[config.mk]
export PLATFORM = asap7
export DESIGN_NAME = explosion_ctrl
export DESIGN_NICKNAME = d
export VERILOG_FILES = /design/src/rtl/bomber_pkg.sv /design/src/rtl/tick_div.sv /design/src/rtl/explosion_ctrl.sv
export SDC_FILE = /design/constraint.sdc
export NUM_CORES = 1
export LEC_CHECK = 0
export ABC_AREA = 1
export BUFFER_PORTS_ARGS = -buffer_cell BUFx4_ASAP7_75t_R
export CORE_MARGIN = 1
export CORE_UTILIZATION = 30
export CORNER = WC
export DETAILED_ROUTE_END_ITERATION = 12
export GPL_TIMING_DRIVEN = 0
export HOLD_SLACK_MARGIN = 15.0
export SYNTH_ARGS = -nofsm -noshare
export SYNTH_HDL_FRONTEND = slang
export SYNTH_SLANG_ARGS = --single-unit
[constraint.sdc]
# times in ps, capacitances in fF
create_clock -name clk -period 515 [get_ports clk]
set_clock_uncertainty 5 [all_clocks]
set_input_delay 51.5 -clock clk [delete_from_list [all_inputs] [get_ports clk]]
set_output_delay 51.5 -clock clk [all_outputs]
set_load 2 [all_outputs]
[src/rtl/bomber_pkg.sv]
// Shared screen geometry, explosion state encoding and coordinate/sprite helpers.
package bomber_pkg;

  localparam int unsigned COORD_W  = 11;
  localparam int unsigned SPRITE_W = 4;

  localparam int HACTIVE = 800;
  localparam int VACTIVE = 600;
  localparam int TILE    = 32;

  // Off-screen origin makes the renderer's rectangle test fail.
  localparam logic signed [COORD_W-1:0] OFFSCREEN = -11'sd64;

  localparam logic signed [COORD_W-1:0] X_MAX = COORD_W'(HACTIVE - TILE);
  localparam logic signed [COORD_W-1:0] Y_MAX = COORD_W'(VACTIVE - TILE);

  typedef enum logic [1:0] {
    IDLE = 2'd0,
    ARM  = 2'd1,
    BURN = 2'd2,
    DONE = 2'd3
  } expl_state_e;

  // Clamp a tile origin to 0..hi; negative values map to 0.
  function automatic logic signed [COORD_W-1:0] clamp_coord(
    input logic signed [COORD_W-1:0] v,
    input logic signed [COORD_W-1:0] hi
  );
    if (v[COORD_W-1]) begin
      return '0;
    end
    if (v > hi) begin
      return hi;
    end
    return v;
  endfunction

  // Map a burn step 0..2*(n-1) onto the up/down sprite sequence 0..n-1..0.
  function automatic logic [SPRITE_W-1:0] flame_sprite(
    input logic [2:0]  step,
    input int unsigned n_steps
  );
    if (32'(step) < n_steps) begin
      return SPRITE_W'(step);
    end
    return SPRITE_W'(2 * (n_steps - 1) - 32'(step));
  endfunction

endpackage

[src/rtl/tick_div.sv]
// Frame-tick prescaler: one-cycle step_tick every DIV enabled frame ticks.
module tick_div #(
  parameter int unsigned DIV = 8
) (
  input  logic clk,
  input  logic rst,
  input  logic clr,
  input  logic en,
  input  logic frame_tick,
  output logic step_tick
);

  localparam int unsigned CNT_W = (DIV > 1) ? $clog2(DIV) : 1;

  logic [CNT_W-1:0] cnt;

  // Count enabled frame ticks; clr restarts the count so the first step is full length.
  always_ff @(posedge clk or posedge rst) begin
    if (rst) begin
      cnt       <= '0;
      step_tick <= 1'b0;
    end else if (clr) begin
      cnt       <= '0;
      step_tick <= 1'b0;
    end else begin
      step_tick <= 1'b0;
      if (en && frame_tick) begin
        if (cnt == CNT_W'(DIV - 1)) begin
          cnt       <= '0;
          step_tick <= 1'b1;
        end else begin
          cnt <= cnt + CNT_W'(1);
        end
      end
    end
  end

endmodule

[src/rtl/explosion_ctrl.sv]
// Bomb explosion sequencer: arm/fuse, flame animation and done pulse.
// Optional fuse stage (ARM state, fuse counter, chain_hit) enabled by EXPLOSION_FUSE_EN.
module explosion_ctrl
  import bomber_pkg::*;
#(
  parameter int unsigned FUSE_FRAMES = 120,
  parameter int unsigned STEP_FRAMES = 8,
  parameter int unsigned N_STEPS     = 4
) (
  input  logic                      clk,
  input  logic                      rst,
  input  logic                      frame_tick,
  input  logic                      bomb_req,
  input  logic signed [COORD_W-1:0] bomb_x,
  input  logic signed [COORD_W-1:0] bomb_y,
  input  logic                      chain_hit,
  output logic                      busy,
  output logic signed [COORD_W-1:0] centerX,
  output logic signed [COORD_W-1:0] centerY,
  output logic [SPRITE_W-1:0]       sprite_num,
  output logic                      flame_active,
  output logic                      done
);

  localparam int unsigned STEP_W    = 3;
  localparam int unsigned LAST_STEP = 2 * N_STEPS - 2;

  expl_state_e               state, state_d;
  logic [STEP_W-1:0]         step_idx, step_d;
  logic signed [COORD_W-1:0] lat_x, lat_x_d;
  logic signed [COORD_W-1:0] lat_y, lat_y_d;

  logic                      busy_d, flame_d, done_d;
  logic [SPRITE_W-1:0]       sprite_d;
  logic signed [COORD_W-1:0] center_x_d, center_y_d;

  logic                      step_tick;
  logic                      burn_entry_c;
  logic                      tick_en_c;

`ifdef EXPLOSION_FUSE_EN
  localparam int unsigned FUSE_W = $clog2(FUSE_FRAMES + 1);

  logic [FUSE_W-1:0] fuse_cnt, fuse_d;
`else
  // No fuse stage: chain_hit and the fuse length have no consumer.
  logic unused_fuse_cfg;
  assign unused_fuse_cfg = &{1'b0, chain_hit, 32'(FUSE_FRAMES)};
`endif

  tick_div #(
    .DIV (STEP_FRAMES)
  ) u_tick_div (
    .clk        (clk),
    .rst        (rst),
    .clr        (burn_entry_c),
    .en         (tick_en_c),
    .frame_tick (frame_tick),
    .step_tick  (step_tick)
  );

  // Next state, latched coordinates and next values of the registered outputs.
  always_comb begin
    state_d = state;
    step_d  = step_idx;
    lat_x_d = lat_x;
    lat_y_d = lat_y;
`ifdef EXPLOSION_FUSE_EN
    fuse_d  = fuse_cnt;
`endif

    case (state)
      IDLE: begin
        if (bomb_req) begin
          lat_x_d = clamp_coord(bomb_x, X_MAX);
          lat_y_d = clamp_coord(bomb_y, Y_MAX);
          step_d  = '0;
`ifdef EXPLOSION_FUSE_EN
          fuse_d  = FUSE_W'(FUSE_FRAMES);
          state_d = ARM;
`else
          state_d = BURN;
`endif
        end
      end
      ARM: begin
`ifdef EXPLOSION_FUSE_EN
        // A chain hit preempts the fuse, even on a coincident frame tick.
        if (chain_hit) begin
          fuse_d  = '0;
          state_d = BURN;
        end else if (frame_tick) begin
          if (fuse_cnt <= FUSE_W'(1)) begin
            fuse_d  = '0;
            state_d = BURN;
          end else begin
            fuse_d = fuse_cnt - FUSE_W'(1);
          end
        end
`else
        state_d = IDLE;
`endif
      end
      BURN: begin
        if (step_tick) begin
          if (step_idx == STEP_W'(LAST_STEP)) begin
            state_d = DONE;
          end else begin
            step_d = step_idx + STEP_W'(1);
          end
        end
      end
      DONE: begin
        state_d = IDLE;
      end
      default: begin
        state_d = IDLE;
      end
    endcase

    busy_d     = (state_d != IDLE);
    flame_d    = (state_d == BURN);
    done_d     = (state_d == DONE);
    sprite_d   = flame_d ? flame_sprite(step_d, N_STEPS) : '0;
    center_x_d = flame_d ? lat_x_d : OFFSCREEN;
    center_y_d = flame_d ? lat_y_d : OFFSCREEN;

    burn_entry_c = flame_d && (state != BURN);
    tick_en_c    = (state == BURN);
  end

  // State, datapath and output registers.
  always_ff @(posedge clk or posedge rst) begin
    if (rst) begin
      state        <= IDLE;
      step_idx     <= '0;
      lat_x        <= '0;
      lat_y        <= '0;
`ifdef EXPLOSION_FUSE_EN
      fuse_cnt     <= '0;
`endif
      busy         <= 1'b0;
      flame_active <= 1'b0;
      done         <= 1'b0;
      sprite_num   <= '0;
      centerX      <= OFFSCREEN;
      centerY      <= OFFSCREEN;
    end else begin
      state        <= state_d;
      step_idx     <= step_d;
      lat_x        <= lat_x_d;
      lat_y        <= lat_y_d;
`ifdef EXPLOSION_FUSE_EN
      fuse_cnt     <= fuse_d;
`endif
      busy         <= busy_d;
      flame_active <= flame_d;
      done         <= done_d;
      sprite_num   <= sprite_d;
      centerX      <= center_x_d;
      centerY      <= center_y_d;
    end
  end

endmodule

==> impl_table.tex, run 1 <==
\begin{tabular}{lr}
\hline
Metric & Value \\
\hline
\multicolumn{2}{l}{\textbf{Yosys}} \\
\quad Synthesized instance count & approximately 250 \\
\quad Synthesized area divided by synthesized cell count & 0.154 um\^{}2 \\
\quad Count of state elements after synthesis & 57 \\
\quad Cell area after synthesis & between 30 and 40 um\^{}2 \\
\quad Number of distinct library cells after synthesis & 26 \\
\quad Yosys synthesis warning count & 1 \\
\quad Proportion of synthesized chip area in sequential cells & between 50 and 60\% \\
\multicolumn{2}{l}{\textbf{Setup path}} \\
\quad Data required, critical path & between 500 and 600 ps \\
\quad Logic depth of the worst setup path including buffers & 7 \\
\quad Worst Path Max Fanout & 10 \\
\quad Worst path max stage delay & roughly 130 ps \\
\quad Crit path arrival time & 491 ps \\
\quad Total buffers and inverters traversed by the critical path & 3 \\
\quad Critical Path Sink Type & flop \\
\quad Startpoint type of the worst setup path & flop \\
\quad Crit-path slowest cell & DFFASRHQNx1\_ASAP7\_75t\_R \\
\quad Worst reg2reg path depth & 7 \\
\quad Worst Path Class, Setup & flop to flop \\
\quad CP Cell Sequence & INVx3, NAND2x1, NOR2x1, INVx1, OAI21x1, BUFx12f, OR2x6 \\
\quad Largest delay contributor family on the critical path & flip-flops \\
\multicolumn{2}{l}{\textbf{Detailed routing}} \\
\quad Total number of vias & $\sim$2500 \\
\quad Number of vias per cell after detailed routing & slightly above 5 \\
\quad DRC Markers & 0 \\
\quad Count of antenna-violating nets left after detailed routing & 0 \\
\quad Per-cell routed wire length & between 1 and 1.5 um \\
\quad Total wirelength of the detailed-routed design & 673 um \\
\quad First-iteration detailed-routing DRC count & 48 \\
\quad Length of the first detailed-routing pass in iterations & 3 \\
\multicolumn{2}{l}{\textbf{Finish}} \\
\quad Ant. Diodes & 0 \\
\quad NumNets Final & approximately 420 \\
\quad Most frequent cells in the layout & BUFx4\_ASAP7\_75t\_R (63), DFFASRHQNx1\_ASAP7\_75t\_R (57), TIEHIx1\_ASAP7\_75t\_R (57), INVx1\_ASAP7\_75t\_R (44), NAND2x1\_ASAP7\_75t\_R (23) \\
\quad Final design instance area without fill & $\sim$53 um\^{}2 \\
\quad Synthesis-to-layout area growth & 36.1\% \\
\quad Most common library cell in the layout ignoring fill and taps & BUFx4\_ASAP7\_75t\_R \\
\quad Proportion of layout cells with a drive suffix above 1 & 35.1\% \\
\quad Number of fill cells in the layout & between 600 and 700 \\
\quad Final instance count without filler cells & between 400 and 500 \\
\multicolumn{2}{l}{\textbf{Power and ir drop}} \\
\quad Clock network power share & between 15 and 20\% \\
\quad Int Pwr & 0.330 mW \\
\quad VDD IR max & $\sim$0.0016 V \\
\quad Reported net switching power & $\sim$0.14 mW \\
\quad Sw frac & between 20\% and 30\% \\
\quad Leakage component of the power & roughly 510 nW \\
\quad Fraction of power consumed by sequential logic & a little over two fifths \\
\quad Part of the total power dissipated in combinational logic & about two fifths \\
\quad Overall power after layout & between 0.4 and 0.5 mW \\
\quad Cell area power density & $\sim$8900 nW/um\^{}2 \\
\multicolumn{2}{l}{\textbf{Clocking}} \\
\quad Number of cells upsized or downsized after cts & 0 \\
\quad Clock tree from TritonCTS & done \\
\quad Num Clock Sinks & 57 \\
\quad Clk root buf & BUFx4\_ASAP7\_75t\_R \\
\quad Post-CTS Setup Repair Bufs & 0 \\
\quad Number of levels in the clock H-tree & 3 \\
\quad Maximum buffer depth of the clock tree & 2 \\
\quad Cts bufs inserted & 9 \\
\quad Clock edge transition at the registers on the reported setup and hold paths & approximately 32 ps \\
\quad Clock latency on the worst-skew pair & around 86 ps \\
\multicolumn{2}{l}{\textbf{Floorplanning}} \\
\quad Initial standard-cell utilization of the core & between 30\% and 40\% \\
\quad Height of the chip & 13.4 um \\
\quad Die width & around 13 um \\
\quad Row count & a little over 40 \\
\quad Core ar. & between 100 and 150 um\^{}2 \\
\quad Total die area & approximately 180 um\^{}2 \\
\quad Top-Level Pins & 56 \\
\multicolumn{2}{l}{\textbf{Timing}} \\
\quad Transition time of the tightest slew-check pin & 162 ps \\
\quad Final clock period utilization by the worst path & between 80\% and 90\% \\
\quad RSZ-0062 raised after global routing & false \\
\quad Worst rel slew slack & 49.4\% \\
\quad Number of endpoints failing setup at the final stage & 0 \\
\quad Max Slew Vio Count & 0 \\
\quad Final critical-path setup slack & about 80 ps \\
\quad Final Hold Violating Endpoints & 0 \\
\quad Tmin final & 437 ps \\
\quad Fin Hold WS & 19.7 ps \\
\quad Fmax & 2.29 GHz \\
\multicolumn{2}{l}{\textbf{Placed design}} \\
\quad Area after detailed placement & 49.8 um\^{}2 \\
\quad Cell count after placement & between 400 and 500 \\
\quad Worst slack after detailed placement & around 80 ps \\
\quad RePlAce Congestion & between 0.5 and 0.6 \\
\quad Post-detail-place hpwl & between 500 and 600 um \\
\quad Port buffer count & 54 \\
\multicolumn{2}{l}{\textbf{Flow run}} \\
\quad Max-cap violation count & 0 \\
\multicolumn{2}{l}{\textbf{Min path}} \\
\quad Hold Path Stages & 4 \\
\quad Tightest Hold Check Type & primary input to flop \\
\multicolumn{2}{l}{\textbf{Global routing}} \\
\quad Gr ovfl total & 0 \\
\quad Total routing resource utilization after global routing & under 10\% \\
\quad Largest net degree at the start of global routing & 29 \\
\quad Global-route wire length before repair & around 1100 um \\
\quad Number of global-route vias before repair & about 2400 \\
\multicolumn{2}{l}{\textbf{Outcome}} \\
\quad Status & completed \\
\hline
\end{tabular}
[final timing paths]
path	start	end	slack, ps
max in group asynchronous	rst	centerY[6]	344
max	busy	centerX[10]	78
min reg2reg	lat_x[10]	lat_x[10]	79
max reg2reg	busy	centerX[10]	78
min	bomb_y[2]	lat_y[2]	20
min in group asynchronous	rst	centerX[6]	20
[power groups by stage]
stage	combinational (mW)	clock, mW	sequential (mW)
final	0.189	0.0837	0.196
after global routing	0.199	0.0892	0.198
after CTS	0.191	0.0852	0.196
after detailed placement	0.189	0	0.199
after global placement	0.186	0	0.199
after floorplan	0.133	0	0.197
[synth_stat cells, drive strengths merged]
cell	instances	share of area (%)
BUF	8	2.2
AO21	2	0.45
NOR3	2	0.83
DFFASRHQN	57	56
OA21	1	0.26
NAND2	23	5.2
OR4	1	0.30
INV	48	5.8
OAI21	14	4.2
OR2	24	6.3
TIEHI	1	0.11
NAND3	8	3.3
AND2	12	2.7
NOR2	19	4.4
AOI21	10	3.0
OR3	7	1.6
AOI22	1	0.38
AND3	14	3.2
[worst min-delay path: stages]
cell	delay [ps]
BUFx4_ASAP7_75t_R	35
AND3x1_ASAP7_75t_R	26
OAI21x1_ASAP7_75t_R	14
NAND2x1_ASAP7_75t_R	12
[cells by family after synthesis]
group,count (synthesis),synth area share (%)
AOI/OAI and AO/OA,28,8.31
buffers and inverters,56,8.01
DFF,57,55.7
other,1,0.113
and+or+nand+nor,110,27.8
[metal layers]
layer	global-route usage (%)	up-vias	wire length [um]
M5	1.85	0	24
M1	-	985	-
M7	0	-	0
M3	9.26	106	308
M2	11.3	1353	285
M6	0	0	0
M4	2.02	29	55
[registers in the layout (all words and copies together) (netlist names), 3 cells and up]
name,cells
centerX,11
centerY,11
lat_x,11
lat_y,11
sprite_num,3
step_idx,3
u_tick_div.cnt,3
[per-stage QoR]
stage | utilization, % | TNS, ps
finish | 42.0 | 0
global route | 42.0 | 0
floorplan | - | 0
CTS | 42.0 | 0
detailed placement | 39.7 | 0
global placement | 39.1 | -538
[area by class of cell]
cell class / count / area (um^2) / share of cell area (%)
flip-flops and latches: 57 / 21.6 / 40.9
multi-input cells: 138 / 14.0 / 26.5
repair buffers: 72 / 7.32 / 13.9
tie cells: 57 / 2.49 / 4.72
well taps: 82 / 2.39 / 4.53
inverters: 48 / 2.27 / 4.31
clock buffers: 13 / 1.57 / 2.98
plain buffers: 8 / 0.860 / 1.63
clock inverters: 3 / 0.248 / 0.470
[what timing repair did]
action	in CTS	in global routing
hold buffers	15	1
hold endpoints to repair	47	1
setup endpoints to repair	0	0
Note: power is estimated with default switching activity, not from simulation.
==> inputs of run 2 (changes only) <==
Settings changed: ABC_AREA 1 to 0.
Clock period 515 ps to 361 ps, I/O delays scaled along.
==> impl_table.tex, run 2 <==
\begin{tabular}{lr}
\hline
Metric & Value \\
\hline
\multicolumn{2}{l}{\textbf{Setup path}} \\
\quad Crit path arrival time & 442 ps (was 491 ps) \\
\quad Worst Path Max Fanout & 5 (was 10) \\
\quad Critical Path Sink Type & flop (unchanged) \\
\quad Startpoint type of the worst setup path & flop (unchanged) \\
\quad Worst Path Class, Setup & flop to flop (unchanged) \\
\quad Setup slack on the worst flop-to-flop path & -29 ps (was 78 ps) \\
\quad Data required, critical path & 413 ps (was 569 ps) \\
\multicolumn{2}{l}{\textbf{Outcome}} \\
\quad Status & complete, but fails checks (was completed) \\
\quad Violated checks & setup timing \\
\multicolumn{2}{l}{\textbf{Timing}} \\
\quad Max Slew Vio Count & 0 (unchanged) \\
\quad Setup TNS & -559 ps (was 0 ps) \\
\quad Transition time of the tightest slew-check pin & 84.7 ps (was 162 ps) \\
\quad Tmin final & 390 ps (was 437 ps) \\
\quad Final Hold Violating Endpoints & 0 (unchanged) \\
\quad Fmax & 2.57 GHz (was 2.29 GHz) \\
\quad Worst rel slew slack & 73.5\% (was 49.4\%) \\
\quad Final critical-path setup slack & -28.6 ps (was 78.0 ps) \\
\quad Final clock period utilization by the worst path & 108\% (was 84.9\%) \\
\quad RSZ-0062 raised after global routing & true (was false) \\
\quad Number of endpoints failing setup at the final stage & 26 (was 0) \\
\multicolumn{2}{l}{\textbf{Yosys}} \\
\quad Synthesized instance count & 224 (was 252) \\
\quad Primary flip-flop cell chosen by synthesis mapping & DFFASRHQNx1\_ASAP7\_75t\_R (unchanged) \\
\quad Async set-reset flop share out of synthesis & 100\% (unchanged) \\
\quad Area share of the leading cell type in the synthesized netlist & 61.0\% (was 55.7\%) \\
\quad Synthesized area divided by synthesized cell count & 0.158 um\^{}2 (was 0.154 um\^{}2) \\
\quad Area leader, netlist & DFFASRHQNx1\_ASAP7\_75t\_R (unchanged) \\
\quad Yosys synthesis warning count & 1 (unchanged) \\
\quad Cell area after synthesis & 35.4 um\^{}2 (was 38.8 um\^{}2) \\
\quad Count of state elements after synthesis & 57 (unchanged) \\
\quad Top cells by instance count after synthesis & DFFASRHQNx1\_ASAP7\_75t\_R (57), INVx1\_ASAP7\_75t\_R (53), AND2x2\_ASAP7\_75t\_R (17), OR2x2\_ASAP7\_75t\_R (12), AO22x2\_ASAP7\_75t\_R (11) (was DFFASRHQNx1\_ASAP7\_75t\_R (57), INVx1\_ASAP7\_75t\_R (45), NAND2x1\_ASAP7\_75t\_R (23), OR2x2\_ASAP7\_75t\_R (20), NOR2x1\_ASAP7\_75t\_R (18)) \\
\quad Area contributors post-synth & DFFASRHQNx1\_ASAP7\_75t\_R (61\%), INVx1\_ASAP7\_75t\_R (6.5\%), AO22x2\_ASAP7\_75t\_R (4.5\%) (was DFFASRHQNx1\_ASAP7\_75t\_R (56\%), NAND2x1\_ASAP7\_75t\_R (5.2\%), INVx1\_ASAP7\_75t\_R (5.1\%)) \\
\quad Number of distinct library cells after synthesis & 31 (was 26) \\
\quad Proportion of synthesized chip area in sequential cells & 61.0\% (was 55.7\%) \\
\quad Most common cell in the synthesized netlist & DFFASRHQNx1\_ASAP7\_75t\_R (unchanged) \\
\multicolumn{2}{l}{\textbf{Global routing}} \\
\quad Gr ovfl total & 0 (unchanged) \\
\quad Largest net degree at the start of global routing & 27 (was 29) \\
\quad Number of global-route vias before repair & 2428 (was 2426) \\
\quad Total routing resource utilization after global routing & 5.39\% (was 4.95\%) \\
\quad Global-route wire length before repair & 1130 um (was 1140 um) \\
\multicolumn{2}{l}{\textbf{Finish}} \\
\quad Util after Layout & 46.6\% (was 42.0\%) \\
\quad NumNets Final & 427 (was 418) \\
\quad Synthesis-to-layout area growth & 49.6\% (was 36.1\%) \\
\quad Most frequent cells in the layout & BUFx4\_ASAP7\_75t\_R (62), DFFASRHQNx1\_ASAP7\_75t\_R (57), TIEHIx1\_ASAP7\_75t\_R (57), INVx1\_ASAP7\_75t\_R (51), BUFx2\_ASAP7\_75t\_R (51) (was BUFx4\_ASAP7\_75t\_R (63), DFFASRHQNx1\_ASAP7\_75t\_R (57), TIEHIx1\_ASAP7\_75t\_R (57), INVx1\_ASAP7\_75t\_R (44), NAND2x1\_ASAP7\_75t\_R (23)) \\
\quad Final design instance area without fill & 53.0 um\^{}2 (was 52.8 um\^{}2) \\
\quad Most common library cell in the layout ignoring fill and taps & BUFx4\_ASAP7\_75t\_R (unchanged) \\
\quad Proportion of layout cells with a drive suffix above 1 & 47.4\% (was 35.1\%) \\
\quad Number of fill cells in the layout & 577 (was 634) \\
\quad Ant. Diodes & 0 (unchanged) \\
\multicolumn{2}{l}{\textbf{Power and ir drop}} \\
\quad Cell area power density & 8020 nW/um\^{}2 (was 8870 nW/um\^{}2) \\
\quad Leakage component of the power & 595 nW (was 515 nW) \\
\quad VDD IR max & 0.00329 V (was 0.00157 V) \\
\quad Clock network power share & 31.0\% (was 17.9\%) \\
\quad Int Pwr & 0.301 mW (was 0.330 mW) \\
\quad Reported net switching power & 0.124 mW (was 0.138 mW) \\
\quad Fraction of power consumed by sequential logic & 38.2\% (was 41.8\%) \\
\quad Part of the total power dissipated in combinational logic & 30.8\% (was 40.4\%) \\
\quad Sw frac & 29.1\% (was 29.5\%) \\
\multicolumn{2}{l}{\textbf{Detailed routing}} \\
\quad Total wirelength of the detailed-routed design & 693 um (was 673 um) \\
\quad First-iteration detailed-routing DRC count & 19 (was 48) \\
\quad Per-cell routed wire length & 1.43 um (was 1.41 um) \\
\quad Total number of vias & 2525 (was 2473) \\
\quad DRC Markers & 0 (unchanged) \\
\quad Number of vias per cell after detailed routing & 5.23 (was 5.17) \\
\quad Count of antenna-violating nets left after detailed routing & 0 (unchanged) \\
\quad Length of the first detailed-routing pass in iterations & 3 (unchanged) \\
\multicolumn{2}{l}{\textbf{Floorplanning}} \\
\quad Initial standard-cell utilization of the core & 31.2\% (was 30.9\%) \\
\quad Die width & 12.9 um (was 13.4 um) \\
\quad Total die area & 166 um\^{}2 (was 179 um\^{}2) \\
\quad Core ar. & 114 um\^{}2 (was 126 um\^{}2) \\
\quad Top-Level Pins & 56 (unchanged) \\
\quad Height of the chip & 12.9 um (was 13.4 um) \\
\quad Row count & 39 (was 41) \\
\multicolumn{2}{l}{\textbf{Clocking}} \\
\quad Cts bufs inserted & 9 (unchanged) \\
\quad Maximum buffer depth of the clock tree & 2 (unchanged) \\
\quad Clock edge transition at the registers on the reported setup and hold paths & 30 ps (was 32 ps) \\
\quad Num Clock Sinks & 57 (unchanged) \\
\quad Clock latency on the worst-skew pair & 88 ps (was 86 ps) \\
\quad Number of levels in the clock H-tree & 3 (unchanged) \\
\quad Clk root buf & BUFx4\_ASAP7\_75t\_R (unchanged) \\
\quad Clock tree from TritonCTS & done (unchanged) \\
\multicolumn{2}{l}{\textbf{Placed design}} \\
\quad Post-detail-place hpwl & 499 um (was 510 um) \\
\quad Port buffer count & 54 (unchanged) \\
\quad Area after detailed placement & 46.5 um\^{}2 (was 49.8 um\^{}2) \\
\quad RePlAce Congestion & 0.526 (was 0.535) \\
\multicolumn{2}{l}{\textbf{Min path}} \\
\quad Tightest Hold Check Type & primary input to flop (unchanged) \\
\multicolumn{2}{l}{\textbf{Flow run}} \\
\quad Max-cap violation count & 0 (unchanged) \\
\hline
\end{tabular}
[run 2: cell types whose count changed after synthesis, sizes merged, moves of 3 or more]
| cell | previous run | this run |
|---|---|---|
| AND2 | 12 | 17 |
| AND3 | 14 | 6 |
| AO21 | 2 | 6 |
| AO22 | 0 | 11 |
| AO32 | 0 | 3 |
| AOI21 | 10 | 4 |
| BUF | 8 | 12 |
| INV | 48 | 55 |
| NAND2 | 23 | 6 |
| NAND3 | 8 | 0 |
| NOR2 | 19 | 7 |
| OA21 | 1 | 5 |
| OAI21 | 14 | 3 |
| OR2 | 24 | 12 |
[run 2: timing repair]
item                                    CTS  global route
resized for setup                         9             3
hold buffers                             37             3
pin swaps                                 6             4
setup buffers                            10             2
hold endpoints to repair                 59             3
endpoints found under the setup margin   44            41
gates cloned                              2             0
[run 2: path summary, 6_finish.rpt]
path / start / end / depth (start not counted)
worst max register to register: busy / centerX[9] / 6
worst min register to register: lat_x[8] / lat_x[8] / 1
worst max-delay path: busy / centerX[9] / 6
min in group asynchronous: rst / centerX[0] / 5
worst min-delay path: bomb_req / step_idx[0] / 4
max in group asynchronous: rst / centerY[6] / 7
[run 2: cell families (layout without fill, tap and decap cells)]
group	after synthesis	in the layout	share of synthesized area (%)
compound gates	35	35	12.1
buf+inv	67	192	10.2
xor+xnor	1	1	0.452
other cells	1	57	0.123
flops	57	57	61.0
simple gates	63	63	16.1
[run 2: layout make-up]
class,instances,area [um^2],share of cell area [%]
sequential,57,21.6,40.8
timing repair buffer,110,10.5,19.8
multi-input combinational,99,10.4,19.6
inverter,55,2.55,4.81
tie,57,2.49,4.70
tap,78,2.27,4.29
clock buffer,14,1.88,3.55
buffer,11,1.18,2.23
clock inverter,2,0.175,0.330
[run 2: critical path: stages, from the launching register on]
cell                     delay, ps
DFFASRHQNx1_ASAP7_75t_R        117
INVx4_ASAP7_75t_R               25
OR3x2_ASAP7_75t_R               72
BUFx6f_ASAP7_75t_R              38
OR3x1_ASAP7_75t_R               50
OAI21x1_ASAP7_75t_R             16
OR2x2_ASAP7_75t_R               33
[run 2: metrics by stage]
step | worst slack (ps) | hold slack [ps] | cells | power [mW]
6_report | -28.6 | 20.0 | 483 | 0.425
3_5_place_dp | -53.6 | 58.8 | 414 | 0.287
3_3_place_gp | -48.4 | 72.9 | 412 | 0.284
5_1_grt | -38.1 | 15.1 | 483 | 0.442
4_1_cts | -27.1 | 15.0 | 478 | 0.428
2_1_floorplan | -27.8 | 41.2 | 280 | 0.247
[run 2: power by group through the flow]
stage | combinational [mW] | clock, mW | sequential (mW)
3_3_place_gp | 0.118 | 0 | 0.166
6_report | 0.131 | 0.132 | 0.162
4_1_cts | 0.130 | 0.135 | 0.163
5_1_grt | 0.138 | 0.139 | 0.164
3_5_place_dp | 0.121 | 0 | 0.166
2_1_floorplan | 0.0835 | 0 | 0.164
[run 2: per-layer routing]
metal,track usage (%),wire [um]
M3,10.6,342
M5,1.60,17
M4,2.59,71
M6,0,0
M2,11.7,263
M7,0,0
